## src/rtl/snn_aer_pkg.sv

```systemverilog
// snn_aer_pkg: definitions shared by the AER spike encoder and its FIFO.
//   state_e    - encoder FSM state (IDLE=0, SEND=1)
//   addr_width - event address width for an M-wide spike vector, never below 1
package snn_aer_pkg;

    typedef enum logic {
        IDLE = 1'b0,
        SEND = 1'b1
    } state_e;

    function automatic int addr_width(input int m);
        return (m <= 1) ? 1 : $clog2(m);
    endfunction

endpackage

```

## src/rtl/spike_fifo.sv

```systemverilog
// spike_fifo: snapshot FIFO for the AER encoder.
// Ports:
//   clk, reset         - clock, asynchronous active-low reset
//   push, push_data    - enqueue request and data (ignored when full)
//   pop                - dequeue request (ignored when empty)
//   head               - data at the read pointer (valid when !empty)
//   full, empty, count - occupancy status, all derived from the registered count
module spike_fifo #(
    parameter int WIDTH = 2,
    parameter int DEPTH = 4
) (
    input  logic                       clk,
    input  logic                       reset,
    input  logic                       push,
    input  logic [WIDTH-1:0]           push_data,
    input  logic                       pop,
    output logic [WIDTH-1:0]           head,
    output logic                       full,
    output logic                       empty,
    output logic [$clog2(DEPTH+1)-1:0] count
);

    localparam int PW = $clog2(DEPTH);
    localparam int CW = $clog2(DEPTH + 1);

    logic [WIDTH-1:0] mem_q [DEPTH];
    logic [PW-1:0]    wr_ptr_q, rd_ptr_q;
    logic [CW-1:0]    count_q;
    logic             do_push, do_pop;

    assign full    = (count_q == CW'(DEPTH));
    assign empty   = (count_q == '0);
    assign count   = count_q;
    assign head    = mem_q[rd_ptr_q];
    assign do_push = push && !full;
    assign do_pop  = pop && !empty;

    // Storage needs no reset: pointers and count define what is live.
    always_ff @(posedge clk) begin
        if (do_push) mem_q[wr_ptr_q] <= push_data;
    end

    // DEPTH is a power of two, so pointers wrap by natural overflow.
    always_ff @(posedge clk or negedge reset) begin
        if (!reset) begin
            wr_ptr_q <= '0;
            rd_ptr_q <= '0;
            count_q  <= '0;
        end else begin
            if (do_push) wr_ptr_q <= wr_ptr_q + PW'(1);
            if (do_pop)  rd_ptr_q <= rd_ptr_q + PW'(1);
            case ({do_push, do_pop})
                2'b10:   count_q <= count_q + CW'(1);
                2'b01:   count_q <= count_q - CW'(1);
                default: count_q <= count_q;
            endcase
        end
    end

endmodule

```

## src/rtl/spike_aer_encoder.sv

```systemverilog
// spike_aer_encoder: converts per-timestep spike vectors into a stream of
// address-event (AER) words, one per set bit, lowest index first.
// Ports:
//   clk, reset                      - clock, asynchronous active-low reset
//   enable                          - gates capture and starting a new snapshot
//   capture, spikes_in[M]           - timestep strobe and the spike vector it samples
//   aer_valid/aer_ready             - event handshake
//   aer_addr[AW], aer_last          - neuron index, final event of a snapshot
//   overflow, overflow_clr          - sticky dropped-snapshot flag and its clear
//   busy                            - snapshots pending or an event stream in progress
module spike_aer_encoder
    import snn_aer_pkg::*;
#(
    parameter int M     = 2,
    parameter int DEPTH = 4
) (
    input  logic                      clk,
    input  logic                      reset,
    input  logic                      enable,
    input  logic                      capture,
    input  logic [M-1:0]              spikes_in,
    output logic                      aer_valid,
    input  logic                      aer_ready,
    output logic [addr_width(M)-1:0]  aer_addr,
    output logic                      aer_last,
    output logic                      overflow,
    input  logic                      overflow_clr,
    output logic                      busy
);

    localparam int AW = addr_width(M);
    localparam int CW = $clog2(DEPTH + 1);

    state_e          state_q;
    logic [M-1:0]    work_q;
    logic            valid_q, last_q, overflow_q, overflow_d;
    logic [AW-1:0]   addr_q;

    logic            fifo_full, fifo_empty, fifo_push, fifo_pop;
    logic [M-1:0]    fifo_head;
    logic [CW-1:0]   fifo_count;

    logic            snap_offer, start;
    logic [M-1:0]    work_clr, sel_vec;
    logic [AW-1:0]   lsb_idx;
    logic            sel_onehot;

    // A non-empty, enabled snapshot is either stored or counted as dropped.
    assign snap_offer = capture && enable && (spikes_in != '0);
    assign fifo_push  = snap_offer && (fifo_count < CW'(DEPTH));
    assign start      = (state_q == IDLE) && enable && !fifo_empty;
    assign fifo_pop   = start;

    spike_fifo #(.WIDTH(M), .DEPTH(DEPTH)) u_fifo (
        .clk       (clk),
        .reset     (reset),
        .push      (fifo_push),
        .push_data (spikes_in),
        .pop       (fifo_pop),
        .head      (fifo_head),
        .full      (fifo_full),
        .empty     (fifo_empty),
        .count     (fifo_count)
    );

    // Work register with its lowest set bit cleared (the event being accepted).
    assign work_clr = work_q & (work_q - M'(1));

    // One priority encoder serves both cases: the snapshot about to be loaded
    // (IDLE) and the remainder after the current event retires (SEND).
    assign sel_vec    = (state_q == IDLE) ? fifo_head : work_clr;
    assign sel_onehot = (sel_vec != '0) && ((sel_vec & (sel_vec - M'(1))) == '0);

    always_comb begin
        lsb_idx = '0;
        for (int i = M - 1; i >= 0; i--) begin
            if (sel_vec[i]) lsb_idx = AW'(i);
        end
    end

    // Outputs are registered and computed from the next work value, so the
    // first event appears the edge after the snapshot is popped.
    always_ff @(posedge clk or negedge reset) begin
        if (!reset) begin
            state_q <= IDLE;
            work_q  <= '0;
            valid_q <= 1'b0;
            addr_q  <= '0;
            last_q  <= 1'b0;
        end else begin
            case (state_q)
                IDLE: begin
                    if (start) begin
                        state_q <= SEND;
                        work_q  <= fifo_head;
                        valid_q <= 1'b1;
                        addr_q  <= lsb_idx;
                        last_q  <= sel_onehot;
                    end
                end
                SEND: begin
                    if (valid_q && aer_ready) begin
                        work_q <= work_clr;
                        if (work_clr == '0) begin
                            state_q <= IDLE;
                            valid_q <= 1'b0;
                            addr_q  <= '0;
                            last_q  <= 1'b0;
                        end else begin
                            addr_q <= lsb_idx;
                            last_q <= sel_onehot;
                        end
                    end
                end
            endcase
        end
    end

    // Set wins over clear when both happen in one cycle.
    always_comb begin
        overflow_d = overflow_q;
        if (overflow_clr)              overflow_d = 1'b0;
        if (snap_offer && fifo_full)   overflow_d = 1'b1;
    end

    always_ff @(posedge clk or negedge reset) begin
        if (!reset) overflow_q <= 1'b0;
        else        overflow_q <= overflow_d;
    end

    assign aer_valid = valid_q;
    assign aer_addr  = addr_q;
    assign aer_last  = last_q;
    assign overflow  = overflow_q;
    assign busy      = !fifo_empty || (state_q == SEND);

endmodule

```

## config.mk

```make
export PLATFORM = asap7
export DESIGN_NAME = spike_aer_encoder
export DESIGN_NICKNAME = d
export VERILOG_FILES = /design/src/rtl/snn_aer_pkg.sv /design/src/rtl/spike_fifo.sv /design/src/rtl/spike_aer_encoder.sv
export SDC_FILE = /design/constraint.sdc
export NUM_CORES = 1
export LEC_CHECK = 0
export ABC_AREA = 1
export BUFFER_PORTS_ARGS = -buffer_cell BUFx2_ASAP7_75t_R
export CAP_MARGIN = 20
export CORE_UTILIZATION = 41
export CORNER = TC
export CTS_CLUSTER_SIZE = 40
export DETAILED_ROUTE_END_ITERATION = 8
export PLACE_DENSITY = 0.71
export REMOVE_ABC_BUFFERS = 1
export SLEW_MARGIN = 20
export SYNTH_ARGS = -nofsm -noshare
export SYNTH_HDL_FRONTEND = slang
export SYNTH_SLANG_ARGS = --single-unit
```

## constraint.sdc

```tcl
# times in ps, capacitances in fF
create_clock -name clk -period 230 [get_ports clk]
set_clock_uncertainty 20 [all_clocks]
set_input_delay 0 -clock clk [delete_from_list [all_inputs] [get_ports clk]]
set_output_delay 0 -clock clk [all_outputs]
set_load 5 [all_outputs]
```

==> results of run 1 <==
state kept, by name, indices dropped and copies added, names as in the netlist:
name and count:
u_fifo.mem_q 8, u_fifo.count 3, u_fifo.rd_ptr_q 2, u_fifo.wr_ptr_q 2
work_q 2, aer_addr 1, aer_last 1, aer_valid 1
overflow 1, state_q 1
worst max-delay path, cell delays in order (launching register included):
cell and delay [ps]:
DFFASRHQNx1 76, INVx1 22, AOI211x1 32, NAND2x1 34, NAND2x1 20, XOR2x2 36
routing by layer:
metal / global-route usage (%) / wire, um
M3: 12.4 / 176
M5: 1.75 / 8
M2: 12.1 / 124
M4: 1.67 / 23
M6: 0 / 0
M7: 0 / 0
through the flow:
| step | hold slack, ps | total power [mW] | util, % | std cells | cell area, um^2 |
|---|---|---|---|---|---|
| 3_5_place_dp | -11.1 | 0.679 | 53.3 | 232 | 22.9 |
| 4_1_cts | 0.687 | 0.783 | 59.8 | 263 | 25.7 |
| 2_1_floorplan | -41.2 | 0.556 | - | 148 | 18.6 |
| 5_1_grt | 1.05 | 0.823 | 60.7 | 265 | 26.1 |
| 6_report | 3.81 | 0.793 | 60.7 | 265 | 26.1 |
| 3_3_place_gp | -11.5 | 0.670 | 53.3 | 232 | 22.9 |
report_power, final:
group          internal, mW  total, mW  switching (mW)
Sequential            0.200      0.245          0.0443
Combinational         0.233      0.486           0.252
Clock                0.0281     0.0626          0.0346
worst min-delay path by stage:
stage,startpoint,slack [ps],depth (start not counted),endpoint
floorplan,reset,-41,0,aer_addr
global placement,reset,-12,1,aer_valid
detailed placement,reset,-11,1,aer_valid
CTS,spikes_in[0],0.7,6,u_fifo.mem_q[1][0]
global route,spikes_in[0],1,6,u_fifo.mem_q[0][0]
finish,spikes_in[0],4,6,u_fifo.mem_q[0][0]
layout by cell type (no fill, tap or decap):
master,instances
BUFx2,34
BUFx3,34
NAND2x1,19
NOR2x1,18
INVx1,17
OAI21x1,15
DFFASRHQNx1,14
TIEHIx1,14
DFFHQNx1,8
AO21x1,7
AOI21x1,6
INVx2,4
OR3x1,4
XOR2x2,4
AND2x2,3
NAND2x2,2
AND3x2,2
AND2x4,1
NAND3x2,1
INVx3,1
AOI211x1,1
NOR3x2,1
AO22x2,1
OAI22x1,1
OA21x2,1
AO32x1,1
XOR2x1,1
NOR2x2,1
BUFx8,1
layout make-up:
type	count	area, um^2
inverter	22	1.05
fill	235	16.9
clock buffer	4	0.394
tie	14	0.612
timing repair buffer	65	5.23
tap	48	1.40
multi-input combinational	90	9.78
sequential	22	7.64
what timing repair did:
item                                    in CTS  in global routing
resized for setup                            8                  3
setup buffers                                8                  2
endpoints found under the setup margin      18                 19
hold endpoints to repair                    26                  0
pin swaps                                   15                  8
hold buffers                                20                  0
logic make-up (layout without fill, tap and decap cells):
| family | after synthesis | count (layout) | share of synthesized area (%) |
|---|---|---|---|
| AOI/OAI and AO/OA | 33 | 33 | 20.4 |
| DFF | 22 | 22 | 41.7 |
| and+or+nand+nor | 52 | 52 | 25.9 |
| other | 1 | 14 | 0.239 |
| buffers and inverters | 26 | 91 | 7.32 |
| xor gates and xnor gates | 5 | 5 | 4.46 |
==> run_results.csv, run 1 <==
group,metric,value,unit
run_status,status,"finished with violations",
run_status,violations,"setup timing",
detailed_routing,drt_iter0_drc,15,
worst_setup_path,cp.required,248,ps
sta,slew_violations,0,
synthesis,synth.top_cell.area_share,29.0,%
clock_tree,clkLatencyLatePin,48,ps
global_route,grt_pass1_wl,572,um
run,maxCapViolCount,0,
detailed_routing,wl_per_cell,1.25,um
synthesis,ys.flop_type,"DFFASRHQNx1",
global_route,grt_max_degree,15,
final_layout,diodes,0,
synthesis,netlist_area,18.3,um^2
detailed_routing,firstDrtPassIters,3,
synthesis,synth_top_area_cell,"DFFASRHQNx1",
sta,fmax,3.97,GHz
placement,port_buffers,12,
sta,setup_tns,-173,ps
clock_tree,cts_sinks,22,
clock_tree,clockBufferDepth,2,
worst_setup_path,r2r_slack,-22,ps
worst_setup_path,crit_path_start_kind,"flip-flop",
clock_tree,cts_tree,"done",
global_route,grt_pass1_vias,1379,
final_layout,nets,226,
power_and_ir_drop,ir_drop,0.00605,V
synthesis,yosysMostFrequentCell,"NAND2x1",
power_and_ir_drop,powerDensity,30400,nW/um^2
final_layout,synthToLayoutAreaGrowth,42.5,%
clock_tree,h-tree-depth,1,
synthesis,seq_area_frac_synth,41.7,%
worst_setup_path,r2r-start,"u_fifo.count[2]",
power_and_ir_drop,p_leak,19.0,nW
floorplanning,placeableCoreArea,43.0,um^2
synthesis,yosys-top-cells-count,"20 x NAND2x1, 19 x INVx1, 19 x NOR2x1",
detailed_routing,vias,1385,
global_route,grt_overflow,0,
sta,worst_slew_pin_slew,84.1,ps
synthesis,synth_seq_cells,22,
sta,rsz0062_at_grt,"yes",
worst_setup_path,cp-end-kind,"flip-flop",
worst_setup_path,worstReg2RegEnd,"u_fifo.count[0]",
floorplanning,start_util,42.6,%
worst_setup_path,critPathArrivalTime,270,ps
detailed_routing,ant_nets,0,
synthesis,yosys_warnings,1,
floorplanning,rows,24,
sta,finalHoldViolations,0,
global_route,grt.total_usage,5.79,%
worst_setup_path,path_class,"reg -> reg",
placement,post-place-ws,-22.3,ps
floorplanning,die_w,8.69,um
clock_tree,clock-root-buffer,"BUFx2",
sta,relSlewSlack,73.7,%
sta,timing.final.crit_share,110,%
floorplanning,die_h,8.69,um
synthesis,synth-async-reset-ratio,63.6,%
synthesis,yosysUniqueCellTypes,26,
synthesis,syn_inst,139,
detailed_routing,viasPerCell,5.23,
placement,dpl.hpwl,260,um
final_layout,drive_gt1_share,41.9,%
worst_setup_path,crit_fanout,7,
hold_path,hp-class,"in -> reg",
worst_setup_path,crit_path_start,"u_fifo.count[2]",
sta,setup_ws,-21.9,ps
worst_setup_path,endpoint,"u_fifo.count[0]",
sta,setup_violations,18,
floorplanning,top_level_ports,13,
worst_setup_path,reg2regPathDepth,5,
clock_tree,clkTransAtPathRegs,40,ps
placement,gp_congestion,0.489,
clock_tree,numCtsBuffers,3,
detailed_routing,drc_errors,0,
sta,min_period,252,ps
detailed_routing,wirelength,332,um
floorplanning,dieArea,75.4,um^2
synthesis,synthTopCellsByArea,"DFFASRHQNx1 29%, DFFHQNx1 13%, NAND2x1 9.5%",
synthesis,avgSynthCellArea,0.132,um^2
Power figures use the tool's default switching activity.
==> inputs of run 2 (changes only) <==
--- a/config.mk
+++ b/config.mk
@@ -15,2 +15,3 @@
 export PLACE_DENSITY = 0.71
+export RECOVER_POWER = 100
 export REMOVE_ABC_BUFFERS = 1
==> constraint.sdc (replaced) <==
# times in ps, capacitances in fF
create_clock -name clk -period 230 [get_ports clk]
set_clock_uncertainty 20 [all_clocks]
set_input_delay 11.5 -clock clk [delete_from_list [all_inputs] [get_ports clk]]
set_output_delay 11.5 -clock clk [all_outputs]
set_load 5 [all_outputs]
==> run 2 against run 1 <==
Net effect:
- highest routed layer unchanged
- clock-buffer cell count is the same
- the run still ends with setup timing unresolved
- register-to-register slack gained 10 ps
- maximum frequency grew 1.6%
- critical path type is now reg -> out
- die area is the same
- final cell count shrank 2.3%
- global-route usage grew 0.10 points
==> run_results.csv, run 2 (same netlist as run 1, synthesis figures left out) <==
group,metric,value,unit
clock_tree,clkTransAtPathRegs,40,ps
worst_setup_path,r2r_slack,-12,ps
worst_setup_path,endpoint,"busy",
power_and_ir_drop,swShare,42.3,%
worst_setup_path,crit_fanout,2,
sta,whs,1.44,ps
worst_setup_path,critPathArrivalTime,216,ps
power_and_ir_drop,p_clk_share,7.4,%
sta,setup_ws,-17.9,ps
sta,finalHoldViolations,0,
global_route,grt_pass1_vias,1394,
floorplanning,die_h,8.69,um
detailed_routing,vias,1345,
final_layout,layout_common_cells,"31 x BUFx2, 31 x BUFx3, 19 x NOR2x1, 17 x INVx1, 17 x NAND2x1",
clock_tree,clockBufferDepth,2,
floorplanning,dieArea,75.4,um^2
sta,worst_slew_pin_slew,80.4,ps
final_layout,nets,220,
final_layout,regMostFlops,"u_fifo.mem_q",
sta,setup_violations,12,
global_route,grt.total_usage,5.89,%
detailed_routing,dr_wl_m3,171,um
clock_tree,clock-root-buffer,"BUFx2",
worst_setup_path,worstReg2RegEnd,"u_fifo.count[0]",
detailed_routing,m2Wirelength,120,um
power_and_ir_drop,ir_drop,0.00539,V
sta,slew_violations,0,
global_route,grt_max_degree,15,
detailed_routing,drc_errors,0,
placement,port_buffers,12,
final_layout,drive_gt1_share,40.3,%
run_status,status,"finished with violations",
worst_setup_path,crit_path_start,"u_fifo.count[0]",
worst_setup_path,cp.required,199,ps
worst_setup_path,reg2regPathDepth,6,
sta,fmax,4.03,GHz
global_route,grt_overflow,0,
floorplanning,die_w,8.69,um
worst_setup_path,cp-end-kind,"output pin",
clock_tree,cts_sinks,22,
detailed_routing,wirelength,320,um
detailed_routing,route.m4.wl,19,um
detailed_routing,firstDrtPassIters,2,
final_layout,synthToLayoutAreaGrowth,39.5,%
worst_setup_path,path_class,"reg -> out",
floorplanning,placeableCoreArea,43.0,um^2
power_and_ir_drop,p_leak,18.5,nW
power_and_ir_drop,power,0.777,mW
detailed_routing,ant_nets,0,
final_layout,nFillCells,210,
sta,min_period,248,ps
clock_tree,h-tree-depth,1,
floorplanning,rows,24,
final_layout,diodes,0,
power_and_ir_drop,pwr-share-seq,31.6,%
global_route,grt_pass1_wl,584,um
worst_setup_path,r2r-start,"u_fifo.count[2]",
floorplanning,start_util,42.6,%
power_and_ir_drop,powerDensity,30400,nW/um^2
sta,relSlewSlack,74.9,%
power_and_ir_drop,combPwrFrac,61.0,%
detailed_routing,wl_per_cell,1.24,um
clock_tree,numCtsBuffers,3,
run_status,violations,"setup timing",
placement,dpl.hpwl,248,um
worst_setup_path,crit_path_start_kind,"flip-flop",
placement,gp_congestion,0.495,
final_layout,largest_register_ffs,8,
detailed_routing,viasPerCell,5.19,
power_and_ir_drop,internal-power,0.448,mW
detailed_routing,drt_iter0_drc,4,
clock_tree,cts_tree,"done",
run,maxCapViolCount,0,
clock_tree,clkLatencyLatePin,49,ps
floorplanning,top_level_ports,13,
power_and_ir_drop,switchingPower,0.328,mW
sta,rsz0062_at_grt,"yes",
sta,timing.final.crit_share,108,%
hold_path,hp-class,"in -> async",
placement,post-place-ws,-21.6,ps
-- run 2: cell count changes in the layout (fill, tap and decap cells not counted), moves of 2 or more --
cell,change
NAND2x2,+2
BUFx3,-3
BUFx2,-3
NAND2x1,-2
-- run 2: layout make-up --
type | instances | area, um^2 | area share [%]
clock buffer | 4 | 0.335 | 1.31
inverter | 22 | 1.06 | 4.16
multi-input combinational | 90 | 9.77 | 38.2
sequential | 22 | 7.64 | 29.9
tap | 48 | 1.40 | 5.47
tie | 14 | 0.612 | 2.39
timing repair buffer | 59 | 4.75 | 18.6
-- run 2: power groups by stage --
stage,sequential [mW],combinational [mW],clock (mW)
finish,0.245,0.474,0.0578
global route,0.249,0.499,0.0615
CTS,0.245,0.472,0.0583
detailed placement,0.252,0.425,0
global placement,0.251,0.418,0
floorplan,0.267,0.289,0
-- run 2: routing by layer --
layer | vias to the layer above | global-route usage [%] | share of wire [%]
M2 | 731 | 11.9 | 38
M1 | 562 | - | -
M6 | 0 | 0 | 0
M3 | 42 | 13.1 | 53
M5 | 0 | 1.87 | 2.5
M4 | 10 | 1.51 | 5.9
M7 | - | 0 | 0
-- run 2: how the worst min path moves through the flow --
stage | start | to | slack [ps] | cells past startpoint
after global placement | reset | aer_valid | -0.04 | 1
after global routing | reset | aer_valid | 3 | 5
after floorplan | reset | aer_addr | -30 | 0
after detailed placement | reset | aer_valid | 1 | 1
after CTS | reset | aer_valid | 2 | 5
final | reset | aer_valid | 1 | 5
-- run 2: what timing repair did --
item / 4_1_cts / 5_1_grt
hold buffers: 17 / 0
endpoints found under the setup margin: 18 / 18
setup buffers: 8 / 1
resized for setup: 10 / 3
hold endpoints to repair: 25 / 0
pin swaps: 23 / 4
-- run 2: through the flow --
| step | TNS (ps) | util (%) | instances | instance area (um^2) |
|---|---|---|---|---|
| after global placement | -127 | 53.1 | 231 | 22.9 |
| after CTS | -91.7 | 59.1 | 258 | 25.4 |
| after detailed placement | -184 | 53.1 | 231 | 22.9 |
| final | -76.8 | 59.4 | 259 | 25.6 |
| after global routing | -212 | 59.4 | 259 | 25.6 |
| after floorplan | -206 | - | 148 | 18.6 |
-- run 2: critical path, cell delays in order, from the launching register on --
cell and delay [ps]:
DFFASRHQNx1 67, BUFx3 23, AND2x4 20, INVx3 7
OR3x1 26, BUFx3 24
==> inputs of run 3 (changes only) <==
CELL_PAD_IN_SITES_DETAIL_PLACEMENT = 1   (was unset)
CELL_PAD_IN_SITES_GLOBAL_PLACEMENT = 1   (was unset)
HOLD_SLACK_MARGIN = 15.0   (was unset)
PLACE_DENSITY = 0.83   (was 0.71)
==> run 3 against run 2 <==
Net effect:
- total power up 0.81%
- hold slack improved by 13 ps
- core utilization rose by 0.78 points
- non-clock buffer count grew 5
- final cell count up 1.9%
- first-iteration DRC count increased to 5.3 times the previous value
- sequential power about the same
- sequential share of layout area down 0.39 points
- the run still ends with setup timing unresolved
- critical path depth unchanged
- via count is 2.9% higher
- worst setup slack got worse by 6.1 ps
==> run_results.csv, run 3 (same netlist as run 1, synthesis figures left out) <==
group,metric,value,unit
hold_path,worstHoldStart,"spikes_in[0]",
worst_setup_path,endpoint,"busy",
worst_setup_path,reg2regPathDepth,7,
floorplanning,placeableCoreArea,43.0,um^2
worst_setup_path,crit_path_start_kind,"flip-flop",
worst_setup_path,worst-path-stages,5,
run,maxCapViolCount,0,
detailed_routing,drc_errors,0,
clock_tree,cts_sinks,22,
clock_tree,h-tree-depth,1,
sta,relSlewSlack,72.7,%
detailed_routing,wirelength,413,um
clock_tree,clockBufferDepth,2,
power_and_ir_drop,powerDensity,30200,nW/um^2
global_route,grt_max_degree,15,
final_layout,nFillCells,331,
worst_setup_path,crit_path_start,"u_fifo.count[0]",
worst_setup_path,r2r_slack,-19,ps
sta,timing.final.crit_share,110,%
power_and_ir_drop,ir_drop,0.00492,V
sta,setup_tns,-222,ps
floorplanning,die_h,8.69,um
sta,min_period,254,ps
detailed_routing,wl_per_cell,1.56,um
clock_tree,clkTransAtPathRegs,40,ps
final_layout,synthToLayoutAreaGrowth,41.4,%
floorplanning,die_w,8.69,um
worst_setup_path,worstReg2RegEnd,"work_q[1]",
detailed_routing,viasPerCell,5.24,
detailed_routing,vias,1384,
global_route,grt_pass1_vias,1392,
worst_setup_path,r2r-start,"state_q",
final_layout,fin_util,60.2,%
final_layout,nets,225,
placement,postPlaceCellArea,22.6,um^2
sta,finalHoldViolations,0,
worst_setup_path,crit_fanout,2,
placement,dpl.hpwl,285,um
final_layout,final_area,25.9,um^2
final_layout,largest_register_ffs,8,
sta,rsz0062_at_grt,"yes",
final_layout,diodes,0,
sta,whs,14.3,ps
global_route,grt.total_usage,6.68,%
detailed_routing,ant_nets,0,
floorplanning,start_util,42.6,%
worst_setup_path,critPathSlowestCell,"DFFASRHQNx1",
worst_setup_path,path_class,"reg -> out",
floorplanning,top_level_ports,13,
sta,slew_violations,0,
clock_tree,clkLatencyLatePin,49,ps
global_route,use_m4,1.67,%
final_layout,regMostFlops,"u_fifo.mem_q",
clock_tree,numCtsBuffers,3,
global_route,m2_usage,12.9,%
hold_path,hold_depth,6,
worst_setup_path,cp.required,199,ps
floorplanning,dieArea,75.4,um^2
clock_tree,clock-root-buffer,"BUFx2",
final_layout,drive_gt1_share,42.1,%
worst_setup_path,critPathTopFamily,"flip-flops",
global_route,grt_pass1_wl,633,um
global_route,grt_overflow,0,
worst_setup_path,critPathArrivalTime,223,ps
global_route,grtUsagem3,15.1,%
power_and_ir_drop,p_leak,18.6,nW
final_layout,layout_common_cells,"39 x BUFx2, 27 x BUFx3, 19 x NOR2x1, 17 x NAND2x1, 16 x INVx1",
hold_path,hp-class,"in -> reg",
worst_setup_path,cp-end-kind,"output pin",
final_layout,mostFrequentLayoutCell,"BUFx2",
placement,port_buffers,12,
worst_setup_path,path_cells,"BUFx3 > AND2x4 > INVx3 > OR3x1 > BUFx3",
sta,setup_ws,-24.1,ps
clock_tree,cts_tree,"done",
detailed_routing,drt_iter0_drc,21,
sta,fmax,3.94,GHz
global_route,busiest_layer,"M3",
worst_setup_path,crit_top_cell,"BUFx3",
sta,worst_slew_pin_slew,87.4,ps
detailed_routing,firstDrtPassIters,3,
sta,setup_violations,19,
run_status,violations,"setup timing",
floorplanning,rows,24,
worst_setup_path,max_stage_delay,72,ps
placement,gp_congestion,0.489,
worst_setup_path,cp_num_buf_inv,3,
run_status,status,"finished with violations",
==> run 3: area by class of cell <==
class	instances	area [um^2]	share of cell area, %
sequential	22	7.64	29.5
inverter	22	1.08	4.16
tap	48	1.40	5.40
tie	14	0.612	2.36
multi-input combinational	90	9.71	37.5
clock buffer	4	0.335	1.29
timing repair buffer	64	5.13	19.8
==> run 3: how the worst min path moves through the flow <==
stage,slack [ps],endpoint
3_3_place_gp,-0.2,work_q[0]
3_5_place_dp,0.7,work_q[0]
5_1_grt,15,u_fifo.mem_q[2][0]
6_report,14,u_fifo.mem_q[2][0]
2_1_floorplan,-30,aer_addr
4_1_cts,16,u_fifo.mem_q[1][0]
==> run 3: per-layer routing <==
metal | wire, um | part of all wire, %
M7 | 0 | 0
M5 | 13 | 3.1
M3 | 233 | 56
M6 | 0 | 0
M4 | 18 | 4.4
M2 | 148 | 36
==> run 3: worst min-delay path: cells and delay by family <==
family | cells | cell delay, ps
AOI/OAI and AO/OA | 1 | 10
buffers and inverters | 5 | 81
==> run 3: power breakdown <==
| part | internal (mW) | leakage [nW] | switching [mW] |
|---|---|---|---|
| Combinational | 0.224 | 14.0 | 0.253 |
| Clock | 0.0214 | 0.341 | 0.0362 |
| Sequential | 0.200 | 4.26 | 0.0479 |
==> run 3: metrics by stage <==
step	cells	total power, mW	setup slack, ps
finish	264	0.783	-24.1
global route	264	0.811	-29.9
CTS	258	0.752	-25.7
detailed placement	228	0.673	-28.7
global placement	228	0.661	-18.2
floorplan	148	0.556	-32.7
==> run 3: repair_timing <==
action / CTS / global route
gates resized for setup: 7 / 8
endpoints found under the setup margin: 18 / 20
pin swaps: 8 / 17
setup buffers: 4 / 4
hold buffers: 23 / 2
hold endpoints to repair: 27 / 3
